## src/rtl/ram_arbiter.sv

```systemverilog
// Round-robin arbiter for two requesters sharing a single-port RAM, with bounded
// locked bursts, registered RAM drive and tagged read-data return.
module ram_arbiter #(
    parameter int AW        = 8,
    parameter int DW        = 64,
    parameter int MAX_BURST = 8,
    parameter int RD_LAT    = 1
) (
    input  logic          clk,
    input  logic          reset_n,

    input  logic          rq0_valid,
    output logic          rq0_ready,
    input  logic          rq0_wen,
    input  logic          rq0_lock,
    input  logic [AW-1:0] rq0_addr,
    input  logic [DW-1:0] rq0_wdata,

    input  logic          rq1_valid,
    output logic          rq1_ready,
    input  logic          rq1_wen,
    input  logic          rq1_lock,
    input  logic [AW-1:0] rq1_addr,
    input  logic [DW-1:0] rq1_wdata,

    output logic          rsp0_valid,
    output logic          rsp1_valid,
    output logic [DW-1:0] rsp_rdata,

    output logic          ram_cen,
    output logic          ram_wen,
    output logic [AW-1:0] ram_addr,
    output logic [DW-1:0] ram_din,
    input  logic [DW-1:0] ram_dout
);

    localparam logic [8:0] MAX_B = 9'(MAX_BURST);

    typedef enum logic [1:0] {
        IDLE = 2'd0,
        OWN0 = 2'd1,
        OWN1 = 2'd2
    } state_t;

    state_t        state, state_nxt;
    logic          rr_ptr, rr_ptr_nxt;
    logic [7:0]    beat_cnt, beat_cnt_nxt;

    logic          gnt0, gnt1;
    logic          acc, acc_id;
    logic          sel_wen, sel_lock;
    logic [AW-1:0] sel_addr;
    logic [DW-1:0] sel_wdata;
    logic          last_beat;

    logic [RD_LAT:0] rd_vld_p;
    logic [RD_LAT:0] rd_id_p;

    // Grant depends only on state, rr_ptr and the valids, never on the other ready.
    always_comb begin
        gnt0 = 1'b0;
        gnt1 = 1'b0;
        case (state)
            IDLE: begin
                if (rq0_valid && rq1_valid) begin
                    gnt0 = ~rr_ptr;
                    gnt1 = rr_ptr;
                end else begin
                    gnt0 = rq0_valid;
                    gnt1 = rq1_valid;
                end
            end
            OWN0:    gnt0 = rq0_valid;
            OWN1:    gnt1 = rq1_valid;
            default: ;
        endcase
    end

    assign rq0_ready = gnt0 & reset_n;
    assign rq1_ready = gnt1 & reset_n;
    assign acc       = rq0_ready | rq1_ready;
    assign acc_id    = rq1_ready;

    assign sel_wen   = acc_id ? rq1_wen   : rq0_wen;
    assign sel_lock  = acc_id ? rq1_lock  : rq0_lock;
    assign sel_addr  = acc_id ? rq1_addr  : rq0_addr;
    assign sel_wdata = acc_id ? rq1_wdata : rq0_wdata;

    assign last_beat = ({1'b0, beat_cnt} + 9'd1) >= MAX_B;

    always_comb begin
        state_nxt    = state;
        rr_ptr_nxt   = rr_ptr;
        beat_cnt_nxt = beat_cnt;
        case (state)
            IDLE: begin
                if (acc) begin
                    if (sel_lock) begin
                        state_nxt    = acc_id ? OWN1 : OWN0;
                        beat_cnt_nxt = 8'd1;
                    end else begin
                        rr_ptr_nxt = ~acc_id;
                    end
                end
            end
            OWN0, OWN1: begin
                // Owner idling, unlocking or hitting the burst limit all hand back to IDLE.
                if (!acc || !sel_lock || last_beat) begin
                    state_nxt    = IDLE;
                    rr_ptr_nxt   = (state == OWN0);
                    beat_cnt_nxt = 8'd0;
                end else begin
                    beat_cnt_nxt = beat_cnt + 8'd1;
                end
            end
            default: begin
                state_nxt    = IDLE;
                beat_cnt_nxt = 8'd0;
            end
        endcase
    end

    always_ff @(posedge clk) begin
        if (!reset_n) begin
            state    <= IDLE;
            rr_ptr   <= 1'b0;
            beat_cnt <= 8'd0;
        end else begin
            state    <= state_nxt;
            rr_ptr   <= rr_ptr_nxt;
            beat_cnt <= beat_cnt_nxt;
        end
    end

    // p0: accepted beat registered onto the RAM pins
    always_ff @(posedge clk) begin
        if (!reset_n) begin
            ram_cen  <= 1'b0;
            ram_wen  <= 1'b0;
            ram_addr <= '0;
            ram_din  <= '0;
        end else begin
            ram_cen <= acc;
            ram_wen <= acc & sel_wen;
            if (acc) begin
                ram_addr <= sel_addr;
                ram_din  <= sel_wdata;
            end
        end
    end

    // p0..pRD_LAT: read tag follows the access until ram_dout is valid
    always_ff @(posedge clk) begin
        if (!reset_n) begin
            rd_vld_p <= '0;
            rd_id_p  <= '0;
        end else begin
            rd_vld_p <= {rd_vld_p[RD_LAT-1:0], acc & ~sel_wen};
            rd_id_p  <= {rd_id_p[RD_LAT-1:0], acc_id};
        end
    end

    assign rsp0_valid = rd_vld_p[RD_LAT] & ~rd_id_p[RD_LAT];
    assign rsp1_valid = rd_vld_p[RD_LAT] &  rd_id_p[RD_LAT];
    assign rsp_rdata  = ram_dout;

endmodule

```

## config.mk

```make
export PLATFORM = asap7
export DESIGN_NAME = ram_arbiter
export DESIGN_NICKNAME = d
export VERILOG_FILES = /design/src/rtl/ram_arbiter.sv
export SDC_FILE = /design/constraint.sdc
export NUM_CORES = 1
export LEC_CHECK = 0
export BUFFER_PORTS_ARGS = -buffer_cell BUFx4_ASAP7_75t_R
export CAP_MARGIN = 20
export CORE_MARGIN = 1.5
export CORE_UTILIZATION = 35
export CORNER = TC
export DETAILED_ROUTE_END_ITERATION = 10
export HOLD_SLACK_MARGIN = 6.0
export PLACE_DENSITY = 0.73
export SYNTH_ARGS = -nofsm -noshare
export SYNTH_HDL_FRONTEND = slang
export SYNTH_SLANG_ARGS = --single-unit
```

## constraint.sdc

```tcl
# times in ps, capacitances in fF
create_clock -name clk -period 220 [get_ports clk]
set_input_delay 33 -clock clk [delete_from_list [all_inputs] [get_ports clk]]
set_output_delay 33 -clock clk [all_outputs]
set_load 0.5 [all_outputs]
```

# After elaboration in Yosys (flattened, before gate mapping)
# Cells that the tools add are included.
[classes] n_addsub=2 order_cmp=1 n_eq_ne=6 n_mux=21 bitwise_logic=11 n_reduce_logical=11
[ops] op="$mux 64" n=1
[ops] op="$mux 8" n=4
[ops] op="$pmux 8 s2" n=1
[ops] op="$add 8x1->9 const B" n=1
[ops] op="$ge 9x4->1 const B" n=1
[ops] op="$add 8x1->8 const B" n=1
[ops] op="$mux 2" n=4
[ops] op="$ne 2x2->1 const B" n=4
[ops] op="$mux 1" n=7
[ops] op="$and 1x1->1" n=6
[ops] op="$pmux 1 s2" n=3
[ops] op="$not 1->1" n=4
[ops] op="$pmux 2 s2" n=1
[ops] op="$reduce_and 4->1" n=1
[ops] op="$reduce_and 3->1" n=1
[ops] op="$eq 2x1->1 const B" n=1
[ops] op="$eq 2x2->1 const B" n=1
[ops] op="$logic_not 1->1" n=2
[ops] op="$logic_not 2->1" n=1
[ops] op="$logic_or 1x1->1" n=2
[ops] op="$reduce_and 2->1" n=1
[ops] op="$reduce_bool 2->1" n=1
[ops] op="$reduce_or 2->1" n=1
[ops] op="$logic_and 1x1->1" n=1
[ops] op="$or 1x1->1" n=1
[totals] register_bits=89 in_bits=216 output_inout_bits=142 elab_cells=61

# Longest topological paths before layout
# Gate-level depths: netlist of the first run.
[depth] depth_word=10 depth_mapped=7 mapped_depth_nobuf=5

# Least setup slack after synthesis of the first run
# OpenSTA, ideal clock, no wires.
[synth_timing] kind="reg2reg" startpoint="register state[1]" endpoint="register rr_ptr" setup_time_ps=20.4 arrival_ps=222.5 required_time_ps=199.6 setup_slack_ps=-22.9 path_stages_with_launch=8 path_buffers=2 period_less_slack_ps=242.9 path_cell_list="DFFHQNx1 > BUFx6f > AOI22x1 > NOR2x2 > BUFx6f > AO32x1 > OAI21x1 > AO32x1"
[synth_via] elab_chain_len=9 elab_cells_between_ends=24 classes_between="eq/ne: 5; mux: 7; bitwise: 4; reduce/logical: 8"
[synth_lines] element="start, declared" line_no="45" rtl="state_t state, state_nxt;"
[synth_lines] element="start signal, assigned" line_no="129" rtl="state <= state_nxt;"
[synth_lines] element="$eq 2x1->1, or another cell as far along" line_no="63, 95, 110"
[synth_lines] element="$pmux 1 s2" line_no="63" rtl="case (state)"
[synth_lines] element="$and 1x1->1 (on tied branches)" line_no="79, 80"
[synth_lines] element="$or 1x1->1 / $mux 1 (equally long branches)" line_no="81, 85"
[synth_lines] element="$logic_not 1->1" line_no="108" rtl="if (!acc || !sel_lock || last_beat) begin"
[synth_lines] element="$logic_or 1x1->1 (2 in a row)" line_no="108"
[synth_lines] element="$ne 2x2->1 (no source line)"
[synth_lines] element="$reduce_and 4->1 (no source line)"
[synth_lines] element="end signal, assigned" line_no="130" rtl="rr_ptr <= rr_ptr_nxt;"
[synth_lines] element="end, declared" line_no="46" rtl="logic rr_ptr, rr_ptr_nxt;"
# Several ways; a longest one is shown, not always the timed one. The select of a mux whose other input is x is not followed.
# A chain may end at the register's enable or synchronous reset.

# Worst setup path in the final report of the first run
[layout_timing] startpoint="register state[1]" endpoint="output port rq0_ready"
[layout_via] elab_chain_len=3 elab_cells_between_ends=4 classes_between="eq/ne: 1; mux: 1; bitwise: 1; reduce/logical: 1"
[layout_lines] element="$eq 2x1->1 / $logic_not 2->1 (equally long branches)" line_no="63"
[layout_lines] element="$pmux 1 s2 *" line_no="63"
[layout_lines] element="$and 1x1->1 *" line_no="79" rtl="assign rq0_ready = gnt0 & reset_n;"
[layout_lines] element="end, declared" line_no="13" rtl="output logic rq0_ready,"
# Mark *: on every way between the ends. The rest lies on a longest branch, timed or not.

==> out/qor.yml, run 1 <==
status:
  status: "complete, but fails checks"
  failed_checks: "setup timing"
synth:
  yosys-top-cells-count: "BUFx2 (87), DFFHQNx1 (84), INVx1 (84)"
  syn_area_um2: 60.00
  ys_types: 27
  avgSynthCellArea_um2: 0.1310
  synthCells: 458
  synth_most_common_cell: "BUFx2"
  synthArstFlopShare: 0
  synth-seq-area-share: 0.4083
  yosysTopAreaCellShare: 0.4083
  yosysTopAreaCell: "DFFHQNx1"
  ys.warnings.count: 1
  postSynthRegisterBits: 84
  synthFlopType: "DFFHQNx1"
  synthTopCellsByArea: "DFFHQNx1 (41%), OA22x2 (17%), OA211x2 (14%)"
  synthesis.nets: 674
timing:
  worst_pin_slew_ps: 96.86
  min_period_over_period: 1.253
  hold_ws_ps: 17.33
  hold_viol: 0
  setup-tns-final_ps: -3050
  slew_headroom: 0.6973
  timing.final.ws_setup_ps: -55.70
  skew_ps: 3.582
  fmax_ghz: 3.627
  maxSlewViolCount: 0
  final.min_clock_period_ps: 275.7
  rsz0062_at_grt: "yes"
  setup_viol: 82
clock_network:
  root_buffer: "BUFx4"
  clk_transition_reported_paths_ps: 25
  clk_latency_ps: 65
  numCtsBuffers: 9
  clockBufferDepth: 2
  htreeDepth: 3
  cts_tree: "built"
  cts_sinks: 84
worst_hold_path:
  min_from: "rq1_wdata[0]"
  holdPathStages: 3
  hold_class: "primary input to flop"
  hold_end: "ram_din[0]"
die:
  dieArea_um2: 259.0
  dieWidth_um: 16.09
  core_area_um2: 169.4
  io_pins: 358
  die_y_um: 16.09
  initial_core_util: 0.3543
  rows: 48
cells_and_area:
  area_delta_synth_final_pct: 59.29
  diodes: 0
  final_util: 0.5643
  fin_cells: 830
  final_nets: 946
  drive_above_1_share: 0.7411
placed_design:
  post-dp-hpwl_um: 1301
  port_buffers: 229
  globalplace.congestion: 0.5576
  dp_cells: 706
route:
  drt_iter0_drc: 121
  wl_m2_um: 647
  wire_per_inst_um: 2.352
  m3WireLength_um: 873
  finalWirelength_um: 1952
  drcViolationCount: 0
  dr.pass1.iters: 4
  routed-wl-m4_um: 246
  ant_nets: 0
  vias: 5538
  vias_per_cell: 6.672
global_route:
  track_usage: 0.08556
  grt-ovfl-total: 0
  grt_pass1_wl_um: 2804
  grt_pass1_vias: 5318
  grt_max_degree: 45
critical_path:
  regToRegStartpoint: "state[0]"
  worst-r2r-setup-slack_ps: -45
  worstPathArrival_ps: 243
  cp.required_ps: 187
  start_kind: "flop"
  critPathKind: "flop to primary output"
  cp-end-kind: "primary output"
  reg2reg_to: "rr_ptr"
  path_max_fanout: 3
  ff2ff_path_depth: 7
power_and_ir_drop:
  power_density_nw_per_um2: 12600
  ir_drop_uv: 3772
  p_leak_nw: 97.65
job:
  cap_violations: 0
-- power breakdown --
| part | internal (W) | switching, W |
|---|---|---|
| Combinational | 0.000274 | 0.000128 |
| Sequential | 0.000498 | 0.0000115 |
| Clock | 0.000137 | 0.000156 |
-- critical path, stage by stage (launching register included) --
cell and delay, ps:
DFFHQNx1 63, BUFx3 25, NAND2x1 8, OR3x2 40
BUFx12f 21, INVx5 6, BUFx6f 13
-- how the worst max path moves through the flow --
stage	from	end	slack, ps	cells past startpoint
global route	state[1]	rq0_ready	-67	6
CTS	state[1]	rq0_ready	-57	6
finish	state[1]	rq0_ready	-56	6
detailed placement	state[1]	rq0_ready	-31	6
global placement	state[1]	rq0_ready	-31	6
floorplan	state[1]	rr_ptr	-23	7
-- cell families after synthesis --
kind of cell | share of synthesized area
xor+xnor | 0.005346
flops | 0.4083
simple gates | 0.05298
compound gates | 0.3431
buf+inv | 0.1903
-- stage by stage --
| step | area, um2 | power [W] | setup WS [ps] |
|---|---|---|---|
| floorplan | 60.26 | 0.0007152 | -22.78 |
| global placement | 80.82 | 0.0008454 | -31.30 |
| detailed placement | 80.82 | 0.0008496 | -31.36 |
| CTS | 92.99 | 0.001190 | -57.01 |
| global route | 95.57 | 0.001240 | -66.74 |
| finish | 95.57 | 0.001204 | -55.70 |
-- state kept, by name, indices dropped and copies added, names as in the netlist --
signal    flops
rd_id_p       2
state         2
rd_vld_p      2
ram_din      64
ram_addr      8
rr_ptr        1
ram_wen       1
ram_cen       1
beat_cnt      3
-- cell type report --
cell class,instances,area [um2]
multi-input cells,191,24.48
flip-flops and latches,84,24.51
clock buffers,12,1.545
clock inverters,3,0.2187
repair buffers,360,38.21
well taps,96,2.799
inverters,84,3.805
fillers,745,73.79
-- repair_timing --
item | in CTS | in global routing
pin swaps | 9 | 19
cloned | 9 | 6
setup endpoints to repair | 82 | 84
resized for setup | 60 | 34
endpoints found under the hold margin | 73 | 0
setup buffers | 16 | 7
hold buffers | 74 | 0
-- cell usage in the layout, fill, tap and decap left out, types with 2 or more instances in the layout --
cell type / count
NOR2x1: 6
OA22x2: 71
BUFx2: 75
BUFx4f: 3
BUFx4: 236
AND2x4: 2
AO32x1: 2
BUFx6f: 13
AND2x2: 3
OA21x2: 4
AND3x1: 7
BUFx12f: 21
NAND2x1: 2
BUFx3: 23
INVx1: 81
INVx3: 4
NAND2x2: 3
AOI211x1: 2
DFFHQNx1: 83
OA211x2: 74
-- metal layers --
layer	track usage	share of wire
M2	0.1610	0.33
M6	0.005544	0.0046
M3	0.1613	0.45
M4	0.04290	0.13
M5	0.05309	0.090
M7	0	0
Power figures use the tool's default switching activity.
==> inputs of run 2 (changes only) <==
==> config.mk (replaced) <==
export PLATFORM = asap7
export DESIGN_NAME = ram_arbiter
export DESIGN_NICKNAME = d
export VERILOG_FILES = /design/src/rtl/ram_arbiter.sv
export SDC_FILE = /design/constraint.sdc
export NUM_CORES = 1
export LEC_CHECK = 0
export CAP_MARGIN = 20
export CORE_MARGIN = 1.5
export CORE_UTILIZATION = 35
export CORNER = TC
export CTS_BUF_LIST = BUFx4_ASAP7_75t_R BUFx8_ASAP7_75t_R
export DETAILED_ROUTE_END_ITERATION = 10
export DONT_BUFFER_PORTS = 1
export HOLD_SLACK_MARGIN = 6.0
export SKIP_LAST_GASP = 1
export SYNTH_ARGS = -nofsm -noshare
export SYNTH_HDL_FRONTEND = slang
export SYNTH_SLANG_ARGS = --single-unit
==> run 2 against run 1 <==
  * The flow still finishes with violations (setup timing)
  * Hold slack got worse by 5.9 ps
  * Power down 12%
  * Clock skew increased by 0.61 ps
  * First-iteration DRC count down 27%
  * Clock power is 11% lower
  * Critical path depth rose by 2
  * Setup slack worse by 3.2 ps
  * Count of clock-buffer cells in the layout fell by 1
  * Via count decreased by 7.4%
  * Maximum frequency down 1.1%
  * Combinational power shrank 29%
  * Final cell count is 12% lower
==> out/qor.yml, run 2 (synthesis gave the netlist of run 1 again) <==
status:
  status: "complete, but fails checks"
  failed_checks: "setup timing"
critical_path:
  critPathKind: "flop to flop"
  cp-end-kind: "flop"
  cp.required_ps: 277  # +90 ps
  path_max_fanout: 37  # +34
  start_kind: "flop"
  worstPathArrival_ps: 336  # +93 ps
route:
  ant_nets: 0  # unchanged
  dr.pass1.iters: 4  # unchanged
  wire_per_inst_um: 2.439  # +3.7%
  vias_per_cell: 6.986  # +4.7%
  vias: 5128  # -7.4%
  finalWirelength_um: 1790  # -8.3%
  drcViolationCount: 0  # unchanged
  drt_iter0_drc: 88  # -27%
timing:
  worst_pin_slew_ps: 262.1  # +165.2 ps
  setup-tns-final_ps: -4145  # -1096 ps
  maxSlewViolCount: 0  # unchanged
  skew_ps: 4.193  # +0.6111 ps
  hold_ws_ps: 11.43  # -5.905 ps
  rsz0062_at_grt: "yes"
  min_period_over_period: 1.268  # +0.01440
  timing.final.ws_setup_ps: -58.86  # -3.167 ps
  slew_headroom: 0.1810  # -0.5163
  fmax_ghz: 3.586  # -1.1%
  final.min_clock_period_ps: 278.9  # +3.167 ps
  hold_viol: 0  # unchanged
  setup_viol: 83  # +1.2%
clock_network:
  numCtsBuffers: 9  # unchanged
  cts_sinks: 84  # unchanged
  clockBufferDepth: 2  # unchanged
  clk_latency_ps: 64  # about the same
  cts_tree: "built"
  clk_transition_reported_paths_ps: 25  # about the same
  root_buffer: "BUFx4"
  htreeDepth: 3  # unchanged
power_and_ir_drop:
  p_leak_nw: 69.31  # -29%
  power_density_nw_per_um2: 13360  # +6.0%
  fin_total_pwr_w: 0.001055  # -12%
  ir_drop_uv: 3548  # -5.9%
cells_and_area:
  largest_reg_flops: 64  # unchanged
  final_nets: 850  # -10%
  final_common_cell: "BUFx2"
  diodes: 0  # unchanged
  regMostFlops: "ram_din"
  final_util: 0.4662  # -0.09814
  reg_top3: "ram_din x64, ram_addr x8, beat_cnt x3"
  area_delta_synth_final_pct: 31.59
  final_cell_mix: "BUFx2 (223), DFFHQNx1 (84), INVx1 (81), OA211x2 (74), OA22x2 (71)"
  fin_cells: 734  # -12%
  drive_above_1_share: 0.6991  # -0.04208
  fillers: 683  # -8.3%
global_route:
  track_usage: 0.07063  # -0.01493
  grt_max_degree: 78  # +73%
  grt_pass1_vias: 4210  # -21%
  grt-ovfl-total: 0  # unchanged
  grt_pass1_wl_um: 2315  # -17%
die:
  io_pins: 358  # unchanged
  die_y_um: 16.09  # unchanged
  dieArea_um2: 259.0  # unchanged
  core_area_um2: 169.4  # unchanged
  dieWidth_um: 16.09  # unchanged
  rows: 48  # unchanged
  initial_core_util: 0.3543  # unchanged
job:
  cap_violations: 0  # unchanged
placed_design:
  port_buffers: 0  # -100%
  dp_cells: 471  # -33%
  post-dp-hpwl_um: 1097  # -16%
  globalplace.congestion: 0.5511  # -1.2%
worst_hold_path:
  hold_class: "primary input to flop"
run 2: cell types whose count changed in the layout (fill, tap and decap cells not counted):
| cell | delta |
|---|---|
| BUFx6f | +1 |
| BUFx4f | -3 |
| DFFHQNx1 | +1 |
| BUFx4 | -223 |
| INVx5 | -1 |
| DFFHQNx2 | -1 |
| AO21x1 | +1 |
| BUFx24 | -1 |
| INVx3 | +2 |
| AO21x2 | -1 |
| BUFx12f | -14 |
| BUFx8 | +1 |
| BUFx3 | -6 |
| BUFx2 | +148 |
run 2: report_power, final:
group	internal [W]	total, W	switching [W]
Combinational	0.000174	0.000285	0.000110
Clock	0.000105	0.000261	0.000156
Sequential	0.000498	0.000509	0.0000114
Total	0.000777	0.00105	0.000278
run 2: final timing paths:
kind / start / to / slack, ps / depth (start not counted)
worst max-delay path: state[1] / ram_din[33] / -59 / 8
worst min-delay path: rq0_wen / rd_vld_p[0] / 11 / 4
worst max register to register: state[1] / ram_din[33] / -59 / 8
worst min register to register: rd_vld_p[0] / rd_vld_p[1] / 48 / 1
run 2: metal layers:
| layer | vias up | global-route usage | routed length, um |
|---|---|---|---|
| M1 | 1873 | - | - |
| M2 | 2492 | 0.1301 | 532 |
| M3 | 488 | 0.1264 | 793 |
| M4 | 241 | 0.04650 | 263 |
| M5 | 34 | 0.04486 | 192 |
| M6 | 0 | 0.004579 | 7 |
| M7 | - | 0 | 0 |
run 2: cell type report:
| cell class | instances | area [um2] | share of cell area |
|---|---|---|---|
| clock buffer | 11 | 1.196 | 0.01514 |
| clock inverter | 4 | 0.3062 | 0.003878 |
| inverter | 84 | 3.762 | 0.04765 |
| multi-input combinational | 191 | 24.47 | 0.3099 |
| sequential | 84 | 24.49 | 0.3102 |
| tap | 96 | 2.799 | 0.03546 |
| timing repair buffer | 264 | 21.93 | 0.2777 |
run 2: through the flow:
stage | setup slack, ps | cell area [um2]
finish | -58.86 | 78.95
global route | -65.28 | 78.95
CTS | -56.58 | 68.76
detailed placement | -28.07 | 56.86
global placement | -25.37 | 56.86
floorplan | -22.78 | 60.26
run 2: repair_timing:
| action | CTS | global route |
|---|---|---|
| pin swaps | 4 | 7 |
| setup buffers | 13 | 6 |
| hold endpoints to repair | 80 | 72 |
| endpoints found under the setup margin | 82 | 83 |
| gates resized for setup | 31 | 13 |
| hold buffers | 101 | 122 |
| gates cloned | 3 | 4 |
run 2: worst max-delay path, cell delays in order, from the launching register on:
cell and delay, ps:
DFFHQNx1 57, BUFx3 25, BUFx6f 18, NAND3x2 19, NAND2x2 16, BUFx6f 23, BUFx12f 19, OA22x2 39
OA211x2 36
==> inputs of run 3 (changes only) <==
--- a/config.mk
+++ b/config.mk
@@ -12,7 +12,7 @@
 export CTS_BUF_LIST = BUFx4_ASAP7_75t_R BUFx8_ASAP7_75t_R
 export DETAILED_ROUTE_END_ITERATION = 10
 export DONT_BUFFER_PORTS = 1
-export HOLD_SLACK_MARGIN = 6.0
+export HOLD_SLACK_MARGIN = 15.0
 export SKIP_LAST_GASP = 1
 export SYNTH_ARGS = -nofsm -noshare
 export SYNTH_HDL_FRONTEND = slang
==> constraint.sdc (replaced) <==
# times in ps, capacitances in fF
create_clock -name clk -period 220 [get_ports clk]
set_input_delay 11 -clock clk [delete_from_list [all_inputs] [get_ports clk]]
set_output_delay 11 -clock clk [all_outputs]
set_load 0.5 [all_outputs]
==> run 3 against run 2 <==
  * First-iteration DRC count grew 32%
  * Die area is the same
  * Highest routed layer unchanged
  * The run ends with hold timing, setup timing unresolved
  * Clock power grew 2%
==> out/qor.yml, run 3 (synthesis gave the netlist of run 1 again) <==
critical_path:
  worstPathArrival_ps: 310  # -26 ps
  cp.required_ps: 271  # -6 ps
  cp-end-kind: "flop"
  start_kind: "flop"
  cp_cell_sequence: "BUFx3, AND3x4, NAND2x2, BUFx12f, OA22x2, OA211x2"
  slowest_stage: "DFFHQNx1"
  startpoint: "state[0]"
  regToRegStartpoint: "state[0]"
  path_max_fanout: 39  # +5.4%
  critPathKind: "flop to flop"
  slowest_delay_ps: 57  # about the same
clock_network:
  clk_latency_ps: 64  # about the same
  clk_transition_reported_paths_ps: 25  # about the same
  cts_sinks: 84  # unchanged
  clockBufferDepth: 2  # unchanged
  root_buffer: "BUFx4"
  cts_tree: "built"
  numCtsBuffers: 9  # unchanged
  htreeDepth: 3  # unchanged
cells_and_area:
  largest_reg_flops: 64  # unchanged
  area_delta_synth_final_pct: 30.62
  final_common_cell: "BUFx2"
  final_cell_mix: "BUFx2 (221), DFFHQNx1 (84), INVx1 (81), OA211x2 (74), OA22x2 (71)"
  final_nets: 845  # -0.59%
  diodes: 0  # unchanged
  regMostFlops: "ram_din"
  fin_cells: 730  # -0.54%
  drive_above_1_share: 0.6956  # -0.003476
  reg_top3: "ram_din x64, ram_addr x8, beat_cnt x3"
power_and_ir_drop:
  ir_drop_uv: 3198  # -9.9%
  fin_total_pwr_w: 0.001057  # +0.23%
  p_switching_w: 0.0002752  # -1.0%
  combPwrFrac: 0.266  # -0.004
  power_density_nw_per_um2: 13490  # +0.98%
  seq_power_share: 0.482  # about the same
  pwr-share-clk: 0.252  # +0.005
  p_leak_nw: 68.25  # -1.5%
  p_int_w: 0.0007820  # +0.68%
  power_switching_share: 0.2603  # -0.003280
placed_design:
  post-dp-hpwl_um: 1127  # +2.8%
  dp_cells: 471  # unchanged
  port_buffers: 0  # unchanged
  dp_slack_ps: -28.01  # +0.06270 ps
  globalplace.congestion: 0.5429  # -1.5%
status:
  failed_checks: "hold timing, setup timing"
  status: "complete, but fails checks"
route:
  ant_nets: 0  # unchanged
  dr.pass1.iters: 4  # unchanged
  vias_per_cell: 6.866  # -1.7%
  finalWirelength_um: 1799  # +0.50%
  wire_per_inst_um: 2.464  # +1.1%
  vias: 5012  # -2.3%
  drcViolationCount: 0  # unchanged
  drt_iter0_drc: 116  # +32%
global_route:
  grt_pass1_vias: 4262  # +1.2%
  grt-ovfl-total: 0  # unchanged
  track_usage: 0.07095  # +0.0003225
  grt_pass1_wl_um: 2327  # +0.52%
  grt_max_degree: 80  # +2.6%
timing:
  final.min_clock_period_ps: 258.7  # -20.18 ps
  rsz0062_at_grt: "yes"
  maxSlewViolCount: 0  # unchanged
  hold_viol: 71  # +71
  skew_ps: 4.283  # +0.08938 ps
  setup_viol: 81  # -2.4%
  setup-tns-final_ps: -2353  # +1792 ps
  min_period_over_period: 1.176  # -0.09171
  slew_headroom: 0.5181  # +0.3370
  timing.final.ws_setup_ps: -38.69  # +20.18 ps
  hold_ws_ps: -23.47  # -34.89 ps
  fmax_ghz: 3.866  # +7.8%
  worst_pin_slew_ps: 154.2  # -107.9 ps
die:
  io_pins: 358  # unchanged
  dieWidth_um: 16.09  # unchanged
  core_area_um2: 169.4  # unchanged
  dieArea_um2: 259.0  # unchanged
  initial_core_util: 0.3543  # unchanged
  die_y_um: 16.09  # unchanged
  rows: 48  # unchanged
worst_hold_path:
  min_from: "rq0_wdata[6]"
  hold_class: "primary input to flop"
job:
  cap_violations: 0  # unchanged
run 3: cell types whose count changed in the layout (fill, tap and decap cells not counted), sizes merged:
cell,before,now
BUF,275,271
run 3: worst paths after layout:
kind | end | depth (start not counted) | slack [ps]
max | ram_din[30] | 6 | -39
min | ram_din[6] | 2 | -23
max reg2reg | ram_din[30] | 6 | -39
min reg2reg | rd_id_p[1] | 2 | 65
run 3: what timing repair did:
action                                  CTS  global route
hold buffers                            100           122
gates cloned                              5             1
endpoints found under the setup margin   81            82
setup buffers                            11             4
gates resized for setup                  21            15
pin swaps                                12             8
endpoints found under the hold margin    84            76
run 3: area by class of cell:
type | instances | area, um2
fillers | 717 | 90.99
flip-flops and latches | 84 | 24.49
multi-input cells | 191 | 24.29
repair buffers | 259 | 21.45
inverters | 84 | 3.747
well taps | 96 | 2.799
clock buffers | 12 | 1.298
clock inverters | 4 | 0.2916
run 3: worst max-delay path: cells and delay by family (launching register included):
family,cells,cell delay (ps)
buffers and inverters,2,54
AOI/OAI and AO/OA,2,61
DFF,1,57
and+or+nand+nor,2,54
run 3: per-stage QoR:
stage                     area, um2    util
final                         78.37  0.4627
after global routing          78.37  0.4627
after floorplan               60.24       -
after CTS                     68.35  0.4036
after global placement        56.92  0.3361
after detailed placement      56.92  0.3361
run 3: power by group through the flow:
stage                     Sequential, W  Combinational (W)  Clock, W
after global routing           0.000511           0.000295  0.000286
final                          0.000509           0.000281  0.000267
after floorplan                0.000527           0.000188         0
after global placement         0.000528           0.000177         0
after CTS                      0.000509           0.000230  0.000271
after detailed placement       0.000528           0.000178         0
run 3: layer usage:
metal | up-vias | track usage | routed length [um]
M1 | 1863 | - | -
M4 | 242 | 0.04860 | 259
M5 | 24 | 0.04595 | 198
M6 | 0 | 0.003856 | 6
M2 | 2437 | 0.1297 | 543
M3 | 446 | 0.1259 | 791
M7 | - | 0 | 0
